### src/rtl/mux4_rr_arbiter_if.sv
`default_nettype none
// ============================================================================
// Module      : mux4_rr_arbiter_if
// Description : Request/grant bundle between requesters (master) and the
//               round-robin mux arbiter (slave). lock exists with ARB_LOCK_EN.
// Revision    : 1.0 - initial release
// ============================================================================
interface mux4_rr_arbiter_if;
    logic [3:0] req;
    logic [3:0] gnt;
    logic [1:0] sel;
    logic       busy;
`ifdef ARB_LOCK_EN
    logic       lock;

    modport master (
        output req,
        output lock,
        input  gnt,
        input  sel,
        input  busy
    );

    modport slave (
        input  req,
        input  lock,
        output gnt,
        output sel,
        output busy
    );
`else
    modport master (
        output req,
        input  gnt,
        input  sel,
        input  busy
    );

    modport slave (
        input  req,
        output gnt,
        output sel,
        output busy
    );
`endif
endinterface : mux4_rr_arbiter_if
`default_nettype wire

### src/rtl/mux4_rr_arbiter.sv
`default_nettype none
// ============================================================================
// Module      : mux4_rr_arbiter
// Description : Round-robin scheduler driving the select of a 4:1 mux, with a
//               hold timer bounding each owner's tenure. Optional macro
//               ARB_LOCK_EN adds a lock input that suppresses timeout preemption.
// Revision    : 1.0 - initial release
// ============================================================================
module mux4_rr_arbiter #(
    parameter int HOLD_MAX = 8,
    parameter int CNT_W    = 4
) (
    input  wire logic          clk,
    input  wire logic          rst_n,
    mux4_rr_arbiter_if.slave   bus
);

    typedef enum logic [0:0] {
        ST_IDLE  = 1'b0,
        ST_GRANT = 1'b1
    } state_t;

    localparam logic [CNT_W-1:0] CNT_MAX = CNT_W'(HOLD_MAX - 1);

    state_t           state_q;
    logic [3:0]       gnt_q;
    logic [1:0]       sel_q;
    logic             busy_q;
    logic [1:0]       ptr_q;
    logic [CNT_W-1:0] cnt_q;

    logic [3:0]       others_d;
    logic [1:0]       next_ptr_d;
    logic [1:0]       next_own_d;
    logic             owner_req_d;
    logic             timeout_d;
    logic             lock_d;

    // First set bit of r, searching cyclically upward from start.
    function automatic logic [1:0] pick(input logic [3:0] r, input logic [1:0] start);
        logic [1:0] idx;
        pick = start;
        for (int i = 3; i >= 0; i--) begin
            idx = start + 2'(i);
            if (r[idx]) begin
                pick = idx;
            end
        end
    endfunction

`ifdef ARB_LOCK_EN
    assign lock_d = bus.lock;
`else
    assign lock_d = 1'b0;
`endif

    assign others_d    = bus.req & ~gnt_q;
    assign owner_req_d = bus.req[sel_q];
    assign next_ptr_d  = pick(bus.req, ptr_q);
    assign next_own_d  = pick(others_d, sel_q + 2'd1);
    assign timeout_d   = (cnt_q == CNT_MAX) && !lock_d;

    always_ff @(posedge clk or negedge rst_n) begin
        if (!rst_n) begin
            state_q <= ST_IDLE;
            gnt_q   <= 4'b0000;
            sel_q   <= 2'd0;
            busy_q  <= 1'b0;
            ptr_q   <= 2'd0;
            cnt_q   <= '0;
        end else begin
            case (state_q)
                ST_IDLE: begin
                    if (|bus.req) begin
                        state_q <= ST_GRANT;
                        gnt_q   <= 4'b0001 << next_ptr_d;
                        sel_q   <= next_ptr_d;
                        busy_q  <= 1'b1;
                        cnt_q   <= '0;
                    end
                end
                ST_GRANT: begin
                    if (!owner_req_d) begin
                        ptr_q <= sel_q + 2'd1;
                        cnt_q <= '0;
                        if (|others_d) begin
                            gnt_q <= 4'b0001 << next_own_d;
                            sel_q <= next_own_d;
                        end else begin
                            // sel keeps the last owner so the mux output stays stable.
                            state_q <= ST_IDLE;
                            gnt_q   <= 4'b0000;
                            busy_q  <= 1'b0;
                        end
                    end else if (timeout_d && (|others_d)) begin
                        ptr_q <= sel_q + 2'd1;
                        cnt_q <= '0;
                        gnt_q <= 4'b0001 << next_own_d;
                        sel_q <= next_own_d;
                    end else if (cnt_q != CNT_MAX) begin
                        cnt_q <= cnt_q + 1'b1;
                    end
                end
                default: begin
                    state_q <= ST_IDLE;
                    gnt_q   <= 4'b0000;
                    busy_q  <= 1'b0;
                end
            endcase
        end
    end

    assign bus.gnt  = gnt_q;
    assign bus.sel  = sel_q;
    assign bus.busy = busy_q;

endmodule : mux4_rr_arbiter
`default_nettype wire

### src/flat_wrapper.sv
// flat-port wrapper written by rule: the top's interface ports become plain ports
module mux4_rr_arbiter_flat 
#(
    parameter int HOLD_MAX = 8,
    parameter int CNT_W    = 4
)
  (clk, rst_n, bus_req, bus_gnt, bus_sel, bus_busy);
  mux4_rr_arbiter_if bus_i ();
  input  wire logic clk;
  input  wire logic rst_n;
  input wire logic [$bits(bus_i.req)-1:0] bus_req;
  output wire logic [$bits(bus_i.gnt)-1:0] bus_gnt;
  output wire logic [$bits(bus_i.sel)-1:0] bus_sel;
  output wire logic [$bits(bus_i.busy)-1:0] bus_busy;
  assign bus_i.req = bus_req;
  assign bus_gnt = bus_i.gnt;
  assign bus_sel = bus_i.sel;
  assign bus_busy = bus_i.busy;
  mux4_rr_arbiter #(.HOLD_MAX(HOLD_MAX), .CNT_W(CNT_W)) u_core (.clk(clk), .rst_n(rst_n), .bus(bus_i));
endmodule
### config.mk
export PLATFORM = ihp-sg13g2
export DESIGN_NAME = mux4_rr_arbiter_flat
export DESIGN_NICKNAME = d
export VERILOG_FILES = /design/src/rtl/mux4_rr_arbiter_if.sv /design/src/rtl/mux4_rr_arbiter.sv /design/src/flat_wrapper.sv
export SDC_FILE = /design/constraint.sdc
export NUM_CORES = 1
export LEC_CHECK = 0
export ABC_AREA = 1
export BUFFER_PORTS_ARGS = -buffer_cell sg13g2_buf_2
export CAP_MARGIN = 5
export CORE_ASPECT_RATIO = 0.75
export CORE_MARGIN = 35
export CORE_UTILIZATION = 40
export CTS_CLUSTER_DIAMETER = 80
export CTS_CLUSTER_SIZE = 5
export DETAILED_ROUTE_END_ITERATION = 10
export SLEW_MARGIN = 10
export SYNTH_ARGS = -nofsm -noshare
export SYNTH_HDL_FRONTEND = slang
export SYNTH_SLANG_ARGS = --single-unit
### constraint.sdc
create_clock -name clk -period 1.15 [get_ports clk]
set_clock_uncertainty 0.15 [all_clocks]
set_input_delay 0.0575 -clock clk [delete_from_list [all_inputs] [get_ports clk]]
set_output_delay 0.0575 -clock clk [all_outputs]
set_load 0.05 [all_outputs]
After elaboration in Yosys (flattened, before gate mapping)
Cells that the tools add are included.
{"block": "classes", "add_sub_neg": 8, "order_cmp": 9, "n_eq_ne": 9, "n_shift": 2, "muxes": 51, "bitwise": 3, "reduce_logical": 8}
{"operator": "two-way mux 4 bit", "n": 8}
{"operator": "two-way mux 2 bit", "n": 14}
{"operator": "< comparator 2 x 3 -> 1 bit, second input constant", "n": 9}
{"operator": "binary-select mux 1 bit (select 2 bit)", "n": 9}
{"operator": "one-hot mux 4 bit (2 select lines)", "n": 2}
{"operator": "two-way mux 1 bit", "n": 15}
{"operator": "adder 2 bit, second input constant", "n": 4}
{"operator": "OR reduction 4 bit", "n": 2}
{"operator": "<< shifter 1 x 2 -> 4 bit, first input constant", "n": 2}
{"operator": "adder 2 x 1 -> 2 bit, second input constant", "n": 3}
{"operator": "inequality test 2 bit, second input constant", "n": 3}
{"operator": "inequality test 3 bit, second input constant", "n": 2}
{"operator": "AND reduction 2 bit", "n": 3}
{"operator": "AND reduction 3 bit", "n": 2}
{"operator": "adder 4 x 1 -> 4 bit, second input constant", "n": 1}
{"operator": "bitwise AND 4 bit", "n": 1}
{"operator": "== test 4 x 3 -> 1 bit, second input constant", "n": 1}
{"operator": "inequality test 4 x 3 -> 1 bit, second input constant", "n": 1}
{"operator": "inequality test 4 bit, second input constant", "n": 1}
{"operator": "NOT 4 bit", "n": 1}
{"operator": "one-hot mux 1 bit (2 select lines)", "n": 2}
{"operator": "one-hot mux 2 bit (2 select lines)", "n": 1}
{"operator": "inequality test 2 x 1 -> 1 bit, second input constant", "n": 1}
{"operator": "logical AND 1 bit", "n": 1}
{"operator": "NOT 1 bit", "n": 1}
{"block": "word_totals", "register_bits": 14, "inputBits": 6, "output_inout_bits": 7, "word_cells": 96}

Depth between registers and ports, before layout
Gate-level depths: netlist (run 1).
{"block": "logic_depth", "word_depth": 12, "depth_mapped": 13}

Least setup slack after synthesis (run 1)
No wires, ideal clock.
{"block": "synth_timing", "path_type": "flip-flop to flip-flop", "from": "register u_core.sel_q[0] (netlist: u_core.bus.sel[0])", "to": "register u_core.sel_q[0] (netlist: u_core.bus.sel[0])", "setup_ns": 0.122, "t_arrival_ns": 1.152, "t_required_ns": 0.878, "setup_slack_ns": -0.274, "path_stages_with_launch": 11, "n_path_buf": 1, "cell_sequence": "dfrbpq_1 > buf_8 > a21oi_1 > o21ai_1 > nand2_1 > nand2_1 > a21oi_2 > a21oi_1 > inv_1 > nor2b_1 > a21oi_1"}
{"block": "synth_via", "elab_chain_len": 11, "word_cells_on_any_way": 25, "cone_classes": "4 x add/sub; 2 x eq/ne; 18 x mux; 1 x reduce/logical"}
{"item": "start, declared", "line": "mux4_rr_arbiter.sv:27", "source": "logic [1:0] sel_q;"}
{"item": "start signal, assigned", "line": "mux4_rr_arbiter.sv:77", "source": "sel_q <= next_ptr_d;"}
{"item": "start signal, assigned", "line": "mux4_rr_arbiter.sv:88", "source": "sel_q <= next_own_d;"}
{"item": "start signal, assigned", "line": "mux4_rr_arbiter.sv:99", "source": "sel_q <= next_own_d;"}
{"item": "adder 2 x 1 -> 2 bit", "line": "mux4_rr_arbiter.sv:60", "source": "assign next_own_d = pick(others_d, sel_q + 2'd1);"}
{"item": "adder 2 bit", "line": "mux4_rr_arbiter.sv:44", "source": "idx = start + 2'(i);"}
{"item": "binary-select mux 1 bit (select 2 bit)", "line": "mux4_rr_arbiter.sv:45", "source": "if (r[idx]) begin"}
{"item": "two-way mux 1 bit (not written as such)", "line": "mux4_rr_arbiter.sv:45"}
{"item": "two-way mux 2 bit (4 in series)", "line": "mux4_rr_arbiter.sv:45"}
{"item": "two-way mux 2 bit (on tied branches)", "line": "mux4_rr_arbiter.sv:86, mux4_rr_arbiter.sv:95"}
{"item": "two-way mux 2 bit", "line": "mux4_rr_arbiter.sv:83", "source": "if (!owner_req_d) begin"}
{"item": "one-hot mux 2 bit (2 select lines)", "line": "mux4_rr_arbiter.sv:72", "source": "case (state_q)"}
Parallel ways exist; a longest one is shown, timed or not. The select of a mux whose other input is x is not followed.
A chain may end at the register's enable or synchronous reset.

Worst setup path after layout (run 1)
{"block": "layout_timing", "from": "register u_core.ptr_q[0]", "to": "register u_core.gnt_q[2] (netlist: u_core.bus.gnt[2])"}
{"block": "layout_via", "elab_chain_len": 10, "word_cells_on_any_way": 18, "cone_classes": "3 x add/sub; 1 x shift; 14 x mux"}
{"item": "start, declared", "line": "mux4_rr_arbiter.sv:29", "source": "logic [1:0] ptr_q;"}
{"item": "start signal, assigned", "line": "mux4_rr_arbiter.sv:84", "source": "ptr_q <= sel_q + 2'd1;"}
{"item": "start signal, assigned", "line": "mux4_rr_arbiter.sv:96", "source": "ptr_q <= sel_q + 2'd1;"}
{"item": "adder 2 bit", "line": "mux4_rr_arbiter.sv:44"}
{"item": "binary-select mux 1 bit (select 2 bit)", "line": "mux4_rr_arbiter.sv:45"}
{"item": "two-way mux 1 bit (not written as such)", "line": "mux4_rr_arbiter.sv:45"}
{"item": "two-way mux 2 bit (3 in series)", "line": "mux4_rr_arbiter.sv:45"}
{"item": "two-way mux 2 bit (*)", "line": "mux4_rr_arbiter.sv:45"}
{"item": "<< shifter 1 x 2 -> 4 bit (*)", "line": "mux4_rr_arbiter.sv:76", "source": "gnt_q <= 4'b0001 << next_ptr_d;"}
{"item": "two-way mux 4 bit (*)", "line": "mux4_rr_arbiter.sv:74", "source": "if (|bus.req) begin"}
{"item": "one-hot mux 4 bit (2 select lines) (*)", "line": "mux4_rr_arbiter.sv:72"}
{"item": "end signal, assigned", "line": "mux4_rr_arbiter.sv:76"}
{"item": "end signal, assigned", "line": "mux4_rr_arbiter.sv:87", "source": "gnt_q <= 4'b0001 << next_own_d;"}
{"item": "end signal, assigned", "line": "mux4_rr_arbiter.sv:98", "source": "gnt_q <= 4'b0001 << next_own_d;"}
{"item": "end, declared", "line": "mux4_rr_arbiter.sv:26", "source": "logic [3:0] gnt_q;"}
Every way passes the cells marked *; elsewhere a longest branch is shown, timed or not. The select of a mux whose other input is x is not followed.

==> results.json, run 1 <==
{
  "status": "finished, violations left",
  "violations": "setup timing",
  "wl_per_cell_um": 18.2,
  "finalCritPeriodShare_pct": 120,
  "maxCapViolations": 0,
  "final_common_cell": "buf_1",
  "fin_nets": 267,
  "synth.distinct_cells": 22,
  "antenna_found_initial": 0,
  "drc": 0,
  "cpMostUsedCell": "buf_1",
  "synth_top_cell_by_area": "dfrbpq_1",
  "cp_cell_sequence": "buf_2 > nand2_1 > inv_1 > nor2_2 > buf_1 > o21ai_1 > nand3b_1 > nand2_2 > buf_1 > nor2_1 > a21oi_2 > a21oi_1",
  "stdcell_count": 260,
  "critPathMaxFanout": 6,
  "cp_slowest_stage_delay_ns": 0.21,
  "synth_top_area_share_pct": 31.9,
  "synth.cell_area_sq_mm": 0.00215,
  "clock_latency_ns": 0.17,
  "worst_setup_path_end_kind": "flip-flop",
  "synth_sequential_area_ratio_pct": 31.9,
  "grt_max_degree": 9,
  "crit_type": "reg -> reg",
  "initial_core_util_pct": 42.1,
  "path_clk_slew_ns": 0.05,
  "dp.cells": 248,
  "routed_wl_um": 4740,
  "reg2regPathDepth": 12,
  "placed_area_sq_mm": 0.00261,
  "syn_inst": 187,
  "pin_count": 13,
  "die-height_um": 133,
  "cp_slowest_cell": "dfrbpq_2",
  "r2r-start": "u_core.ptr_q[0]",
  "area.growth.synth_to_final_pct": 34.9,
  "cts_tree": "built",
  "worstPathRequired_ns": 1.05,
  "pre_cts_ws_ns": -0.207,
  "drt_first_iter_violations": 67,
  "rsz0062_at_grt": "yes",
  "clock-root-buffer": "buf_4",
  "min_to": "u_core.cnt_q[3]",
  "slew_headroom_pct": 92.1,
  "antenna_left": 0,
  "std_cell_rows": 16,
  "synth_nets": 193,
  "tapCellCount": 0,
  "hold_slack_ns": 0.125,
  "r2r_end": "u_core.bus.gnt[2]",
  "drive_gt1_share_pct": 31.5,
  "drv_fanout": 0,
  "cp.arrival_ns": 1.28,
  "cts_max_level": 1,
  "ys_seq_elements": 14,
  "vias": 1362,
  "synth_area_leaders": "dfrbpq_1, nand2_1, a21oi_1",
  "grt_pass1_wl_um": 7790,
  "timing.final.ws_setup_ns": -0.232,
  "portBuffers": 12,
  "place.gp.congestion": 0.463,
  "final.fill_count": 326,
  "grt_use_total_pct": 3.10,
  "clock-sinks": 14,
  "ff2ff_setup_slack_ns": -0.23,
  "cts_buffer_depth": 2,
  "drtPass1Iterations": 4,
  "worstSetupStartpointType": "flip-flop",
  "numCtsBuffers": 3,
  "min_path_cells": 2,
  "grt_overflow": 0,
  "hp-class": "reg -> reg",
  "syn-mean-instance-area_sq_um": 11.5,
  "die-area_sq_mm": 0.0206,
  "grt_pass1_vias": 1385,
  "yosysWarnings": 1,
  "core-area_sq_mm": 0.00511,
  "hp-start": "u_core.cnt_q[3]",
  "setup_viol_count_final": 13,
  "slew_violations": 0,
  "mostFrequentLayoutCells": "buf_1, nand2_1, nand2_2",
  "max_freq_mhz": 724,
  "tightest_slew_ns": 0.199,
  "die_x_um": 155,
  "fin_area_sq_mm": 0.00290,
  "diodes": 0,
  "hpwlAfterDp_um": 3930,
  "avgViaCountPerCell": 5.24,
  "fin_crit_ns": 1.38,
  "hold_viol": 0
}
==> routing by layer <==
layer   routed length (um)  vias up  track usage, %
Metal3                2020       18            5.01
Metal1                   -      752               -
Metal5                   0        -               0
Metal2                2620      592            7.69
Metal4                  93        0               0
==> cell type report <==
type,count,area [sq um],area share (%)
multi-input cells,148,1400,48.2
flip-flops and latches,14,699,24.1
clock buffers,4,50.8,1.75
repair buffers,72,604,20.8
inverters,22,147,5.07
==> metrics by stage <==
stage | setup TNS, ns | util [%]
detailed placement | -1.65 | 51.2
global route | -3.07 | 56.7
finish | -1.87 | 56.7
global placement | -1.38 | 51.2
floorplan | -1.18 | -
CTS | -1.54 | 54.9
==> kinds of logic (layout without fill, tap and decap cells) <==
logic type,count (synthesis),after routing,synth area share [%]
and+or+nand+nor,107,107,38.2
AOI/OAI and AO/OA,37,37,16.4
buffers and inverters,25,98,10.8
DFF,14,14,31.9
xor gates and xnor gates,4,4,2.70
==> what timing repair did <==
action / CTS / global route
setup buffers: 2 / 5
hold buffers: 1 / 0
pin swaps: 9 / 14
gates resized for setup: 21 / 16
endpoints found under the setup margin: 13 / 13
endpoints found under the hold margin: 6 / 0
==> Yosys cell counts <==
library cell and instances:
nand2_1 61, nand3b_1 1, buf_16 1, inv_8 1, xor2_1 2, nor2_2 1
nor2_1 25, nand3_1 11, a22oi_1 1, a21oi_1 22, a21oi_2 2, a21o_1 1
inv_2 4, xnor2_1 2, nand4_1 1, nor3_1 1, nand2b_1 2, dfrbpq_1 14
o21ai_1 11, inv_1 17, nor2b_1 4, buf_8 2
==> critical path, delay by kind of cell, from the launching register on <==
family | cells | cell delay [ns]
buffers and inverters | 4 | 0.30
flip-flops | 1 | 0.21
AND/OR/NAND/NOR | 5 | 0.35
AO/OA/AOI/OAI | 3 | 0.25
==> registers in the layout, indices dropped and copies added (netlist names) <==
register         count
u_core.bus.gnt       4
u_core.state_q       1
u_core.ptr_q         2
u_core.bus.busy      1
u_core.cnt_q         4
u_core.bus.sel       2
==> how the worst max path moves through the flow <==
stage,depth (start not counted),end,from
3_3_place_gp,11,u_core.bus.gnt[3],u_core.bus.sel[0]
3_5_place_dp,11,u_core.bus.sel[0],u_core.ptr_q[0]
5_1_grt,12,u_core.bus.gnt[2],u_core.ptr_q[0]
6_report,12,u_core.bus.gnt[2],u_core.ptr_q[0]
4_1_cts,10,u_core.bus.gnt[2],u_core.bus.sel[0]
2_1_floorplan,9,u_core.cnt_q[2],u_core.bus.sel[0]
Power of run 1 is not shown: default switching activity piles up to over one toggle a cycle in this logic, so the estimate is an artifact.
==> run 2: changes to the inputs <==
CORE_ASPECT_RATIO = default   (was 0.75)
CORE_UTILIZATION = 54   (was 40)
PLACE_DENSITY = 0.77   (was default)
==> results.json, run 2 (synthesis results as in run 1) <==
{
  "hp-start": "u_core.cnt_q[3]",
  "drc": 0,
  "std_cell_rows": 15,
  "finalCritPeriodShare_pct": 125,
  "cp_slowest_cell": "dfrbpq_2",
  "mostFrequentLayoutCells": "buf_1, nand2_2, nand2_1",
  "vias": 1533,
  "wl_metal4_um": 385,
  "pin_count": 13,
  "r2r-start": "u_core.bus.sel[0]",
  "timing.final.ws_setup_ns": -0.283,
  "worstPathRequired_ns": 1.07,
  "diodes": 0,
  "numCtsBuffers": 3,
  "die-height_um": 133,
  "setup_viol_count_final": 14,
  "cp_num_buf_inv": 2,
  "avgViaCountPerCell": 5.90,
  "rsz0062_at_grt": "yes",
  "clock-root-buffer": "buf_2",
  "die-area_sq_mm": 0.0177,
  "wl_per_cell_um": 20.8,
  "antenna_found_initial": 0,
  "hp-class": "reg -> reg",
  "crit_family": "simple AND/OR/NAND/NOR gates",
  "grt_use_total_pct": 3.83,
  "core-area_sq_mm": 0.00357,
  "violations": "setup timing",
  "final_common_cell": "buf_1",
  "slew_violations": 0,
  "grt_overflow": 0,
  "cp_cell_sequence": "xor2_1 > buf_1 > a21o_1 > nor2b_2 > nand2_2 > buf_1 > nand2_2 > nand2_2 > nand2_1 > a21oi_1",
  "tapCellCount": 0,
  "critPathMaxFanout": 5,
  "drt_first_iter_violations": 105,
  "hpwlAfterDp_um": 4000,
  "fin_nets": 267,
  "drt-metal2-wl_um": 2930,
  "r2r_end": "u_core.bus.sel[0]",
  "stdcell_count": 260,
  "fin_crit_ns": 1.43,
  "worstSetupStartpointType": "flip-flop",
  "max_freq_mhz": 698,
  "maxCapViolations": 0,
  "hold_viol": 0,
  "routed_wl_um": 5410,
  "grt_pass1_vias": 1408,
  "cpMostUsedCell": "nand2_2",
  "clock_latency_ns": 0.18,
  "dp.cells": 243,
  "worst_setup_path_end_kind": "flip-flop",
  "metal3_length_um": 2100,
  "grt_pass1_wl_um": 8100,
  "drv_fanout": 0,
  "path_clk_slew_ns": 0.09,
  "antenna_left": 0,
  "place.gp.congestion": 0.462,
  "ff2ff_setup_slack_ns": -0.28,
  "portBuffers": 12,
  "cts_buffer_depth": 2,
  "area.growth.synth_to_final_pct": 36.0,
  "slew_headroom_pct": 90.6,
  "status": "finished, violations left",
  "drive_gt1_share_pct": 36.2,
  "grt_max_degree": 9,
  "initial_core_util_pct": 60.3,
  "die_x_um": 133,
  "cts_max_level": 1,
  "drtPass1Iterations": 4,
  "cts_tree": "built",
  "tightest_slew_ns": 0.236,
  "clock-sinks": 14,
  "reg2regPathDepth": 10,
  "crit_type": "reg -> reg",
  "min_to": "u_core.cnt_q[3]",
  "cp_slowest_stage_delay_ns": 0.23,
  "min_path_cells": 2,
  "cp.arrival_ns": 1.35
}
[run 2: cell types whose count changed in the layout (fill, tap and decap cells not counted), moves of 2 or more]
cell / before / now
buf_1: 51 / 53
buf_4: 4 / 1
inv_1: 15 / 13
inv_2: 5 / 7
nand2_1: 40 / 28
nand2_2: 21 / 33
[run 2: layout make-up]
type                    instances  area (sq um)
multi-input cells             148          1440
flip-flops and latches         14           699
fillers                       148           640
repair buffers                 72           601
inverters                      22           151
clock buffers                   4          34.5
[run 2: per-stage QoR]
step / setup TNS [ns] / hold WS [ns] / util, % / cell area (sq um) / setup WS, ns
6_report: -2.45 / 0.131 / 82.0 / 2920 / -0.283
2_1_floorplan: -1.18 / 0.00451 / - / 2210 / -0.135
5_1_grt: -3.56 / 0.143 / 82.0 / 2920 / -0.342
4_1_cts: -1.44 / 0.134 / 78.1 / 2790 / -0.195
3_3_place_gp: -1.37 / 0.109 / 72.2 / 2570 / -0.197
3_5_place_dp: -1.76 / 0.109 / 72.2 / 2570 / -0.203
[run 2: tightest hold or removal path: cells and delay by family, from the launching register on]
kind / cells / cell delay (ns)
flops: 1 / 0.21
buf+inv: 1 / 0.03
compound gates: 1 / 0.03
[run 2: layer usage]
layer / share of wire, % / up-vias / global-route usage [%]
Metal5: 0 / - / 0
Metal2: 54 / 698 / 9.78
Metal1: - / 755 / -
Metal4: 7.1 / 2 / 0.125
Metal3: 39 / 78 / 5.82
[run 2: repair_timing]
item / CTS / global route
hold buffers: 1 / 0
endpoints found under the hold margin: 6 / 0
setup buffers: 6 / 6
pin swaps: 10 / 18
gates resized for setup: 27 / 24
endpoints found under the setup margin: 14 / 14
[run 2: worst max-delay path by stage]
stage | from | end | cells after the start
2_1_floorplan | u_core.bus.sel[0] | u_core.cnt_q[2] | 9
3_3_place_gp | u_core.bus.sel[0] | u_core.bus.gnt[2] | 9
3_5_place_dp | u_core.ptr_q[0] | u_core.bus.gnt[3] | 12
4_1_cts | u_core.ptr_q[0] | u_core.bus.gnt[3] | 11
5_1_grt | u_core.ptr_q[0] | u_core.bus.gnt[3] | 11
6_report | u_core.bus.sel[0] | u_core.bus.sel[0] | 10
Power of run 2 is left out for the same reason.
==> run 3: changes to the inputs <==
ABC_AREA = default   (was 1)
CORE_AREA = 18 18 81 84   (was default)
CORE_MARGIN = default   (was 35)
CORE_UTILIZATION = default   (was 54)
DIE_AREA = 0 0 99 102   (was default)
PLACE_DENSITY = 0.67   (was 0.77)
==> results.json, run 3 <==
{
  "worstPathRequired_ns": 1.07,
  "hp-class": "reg -> reg",
  "synth_area_leaders": "dfrbpq_1, a21oi_1, o21ai_1",
  "fin_area_sq_mm": 0.00228,
  "rsz0062_at_grt": "yes",
  "status": "finished, violations left",
  "yosysWarnings": 1,
  "grt_util_metal2_pct": 14.7,
  "netlist_top_cells_count": "a21oi_1, dfrbpq_1, o21ai_1",
  "grt-busiest-layer": "Metal2",
  "fin_nets": 186,
  "timing.final.ws_setup_ns": -0.126,
  "drt-metal2-wl_um": 2120,
  "ys_seq_elements": 14,
  "final.fill_count": 224,
  "std_cell_rows": 17,
  "portBuffers": 12,
  "vias": 1095,
  "synth_top_cell_by_area": "dfrbpq_1",
  "cp_cell_sequence": "mux4_1 > buf_2 > o21ai_1 > nor2_2 > a221oi_1 > a21oi_1",
  "cp.arrival_ns": 1.19,
  "hold_viol": 0,
  "diodes": 0,
  "worstSetupStartpointType": "flip-flop",
  "setup_viol_count_final": 11,
  "maxCapViolations": 0,
  "clock-root-buffer": "buf_2",
  "cts_max_level": 1,
  "syn-mean-instance-area_sq_um": 14.8,
  "internal_power_w": 0.00186,
  "synth_top_area_share_pct": 39.0,
  "grt_max_degree": 9,
  "grt_overflow": 0,
  "seq_power_share_pct": 36.6,
  "core-area_sq_mm": 0.00401,
  "tapCellCount": 0,
  "die-area_sq_mm": 0.0101,
  "wl_per_cell_um": 22.2,
  "worst_setup_path_end_kind": "flip-flop",
  "drive_gt1_share_pct": 26.8,
  "finalCritPeriodShare_pct": 111,
  "tightest_slew_ns": 0.232,
  "cp_slowest_cell": "mux4_1",
  "hpwlAfterDp_um": 3130,
  "initial_core_util_pct": 43.9,
  "min_path_cells": 2,
  "p_per_area_mw_per_mm2": 1330,
  "final_common_cell": "buf_1",
  "synth_nets": 125,
  "multi_input_area_sq_um": 982,
  "cts_tree": "built",
  "grt_use_total_pct": 5.92,
  "grt_pass1_vias": 1118,
  "crit_type": "reg -> reg",
  "drtPass1Iterations": 4,
  "metal3_length_um": 1680,
  "clock_power_share_pct": 5.6,
  "gr-usage-metal4_pct": 0.235,
  "reg2regPathDepth": 6,
  "ff_latch_area_sq_um": 697,
  "antenna_left": 0,
  "hold_slack_ns": 0.163,
  "routed_wl_um": 3970,
  "drv_fanout": 0,
  "die-height_um": 102,
  "clock_latency_ns": 0.18,
  "drt_first_iter_violations": 45,
  "synth_sequential_area_ratio_pct": 39.0,
  "max_freq_mhz": 784,
  "grt_pass1_wl_um": 6740,
  "synth.distinct_cells": 28,
  "synth_flop_cell": "dfrbpq_1",
  "mostFrequentLayoutCells": "buf_1, buf_2, o21ai_1, a21oi_1",
  "numCtsBuffers": 3,
  "wl_metal4_um": 166,
  "clock-sinks": 14,
  "swShare_pct": 38.6,
  "antenna_found_initial": 0,
  "p_sw_w": 0.00117,
  "grtUsagemetal3_pct": 9.33,
  "slew_violations": 0,
  "drc": 0,
  "synth.cell_area_sq_mm": 0.00176,
  "critPathMaxFanout": 5,
  "die_x_um": 99,
  "fin_crit_ns": 1.28,
  "area.growth.synth_to_final_pct": 29.7,
  "combPwrFrac_pct": 57.8,
  "slew_headroom_pct": 90.8,
  "pin_count": 13,
  "leakage_nw": 121,
  "violations": "setup timing",
  "syn_inst": 119,
  "cts_buffer_depth": 2,
  "path_clk_slew_ns": 0.09,
  "cp_slowest_stage_delay_ns": 0.29,
  "avgViaCountPerCell": 6.12,
  "placed_area_sq_mm": 0.00211,
  "ir_drop_mv": 9.96,
  "place.gp.congestion": 0.461
}
==> run 3: final timing paths <==
check / startpoint / end / slack [ns]
setup / recovery: u_core.bus.sel[0] / u_core.bus.gnt[0] / -0.13
hold / removal: u_core.cnt_q[2] / u_core.cnt_q[2] / 0.16
setup reg to reg: u_core.bus.sel[0] / u_core.bus.gnt[0] / -0.13
hold reg to reg: u_core.cnt_q[2] / u_core.cnt_q[2] / 0.16
max in group asynchronous: rst_n / u_core.bus.busy / 0.23
min in group asynchronous: rst_n / u_core.bus.sel[0] / 0.34
==> run 3: power by group through the flow <==
stage                     Combinational (W)  Sequential, W  Clock, W
after floorplan                    0.000847        0.00130         0
after global placement              0.00145        0.00111         0
after detailed placement            0.00150        0.00112         0
after CTS                           0.00165        0.00110  0.000172
after global routing                0.00191        0.00112  0.000193
final                               0.00175        0.00111  0.000169
==> run 3: stage by stage <==
step	power, W	setup slack, ns	cells	TNS, ns	utilization (%)
final	0.00302	-0.126	179	-0.929	56.9
after global routing	0.00323	-0.208	179	-1.69	56.9
after CTS	0.00293	-0.100	179	-0.644	56.2
after detailed placement	0.00262	-0.141	167	-0.609	52.5
after global placement	0.00255	-0.0601	167	-0.297	52.5
after floorplan	0.00215	-0.207	119	-1.22	-
==> run 3: kinds of logic (layout without fill, tap and decap cells) <==
kind of cell	count (synthesis)	after routing	synth area share, %
multiplexers	3	3	4.23
flip-flops	14	14	39.0
AND/OR/NAND/NOR	49	49	25.9
XOR/XNOR	1	1	0.825
AO/OA/AOI/OAI	39	39	23.0
buffers and inverters	13	73	7.11
==> run 3: area by class of cell <==
| type | count | area share (%) |
|---|---|---|
| flip-flops and latches | 14 | 30.5 |
| inverters | 10 | 2.46 |
| repair buffers | 59 | 22.5 |
| multi-input cells | 92 | 43.0 |
| clock buffers | 4 | 1.51 |
==> run 3: timing repair <==
action / 4_1_cts / 5_1_grt
hold buffers: 1 / 0
pin swaps: 9 / 7
endpoints found under the setup margin: 10 / 14
endpoints found under the hold margin: 7 / 0
setup buffers: 7 / 2
gates resized for setup: 10 / 9
==> run 3: worst max-delay path, delay by kind of cell (launching register included) <==
kind / cells / cell delay (ns)
buffers and inverters: 1 / 0.11
flip-flops: 1 / 0.23
AND/OR/NAND/NOR: 1 / 0.06
AO/OA/AOI/OAI: 3 / 0.32
multiplexers: 1 / 0.29
==> run 3: per-layer routing <==
layer,vias to the layer above,share of wire (%)
Metal1,550,-
Metal2,505,53
Metal3,40,42
Metal4,0,4.2
Metal5,-,0
Note: power is estimated with default switching activity, not from simulation.
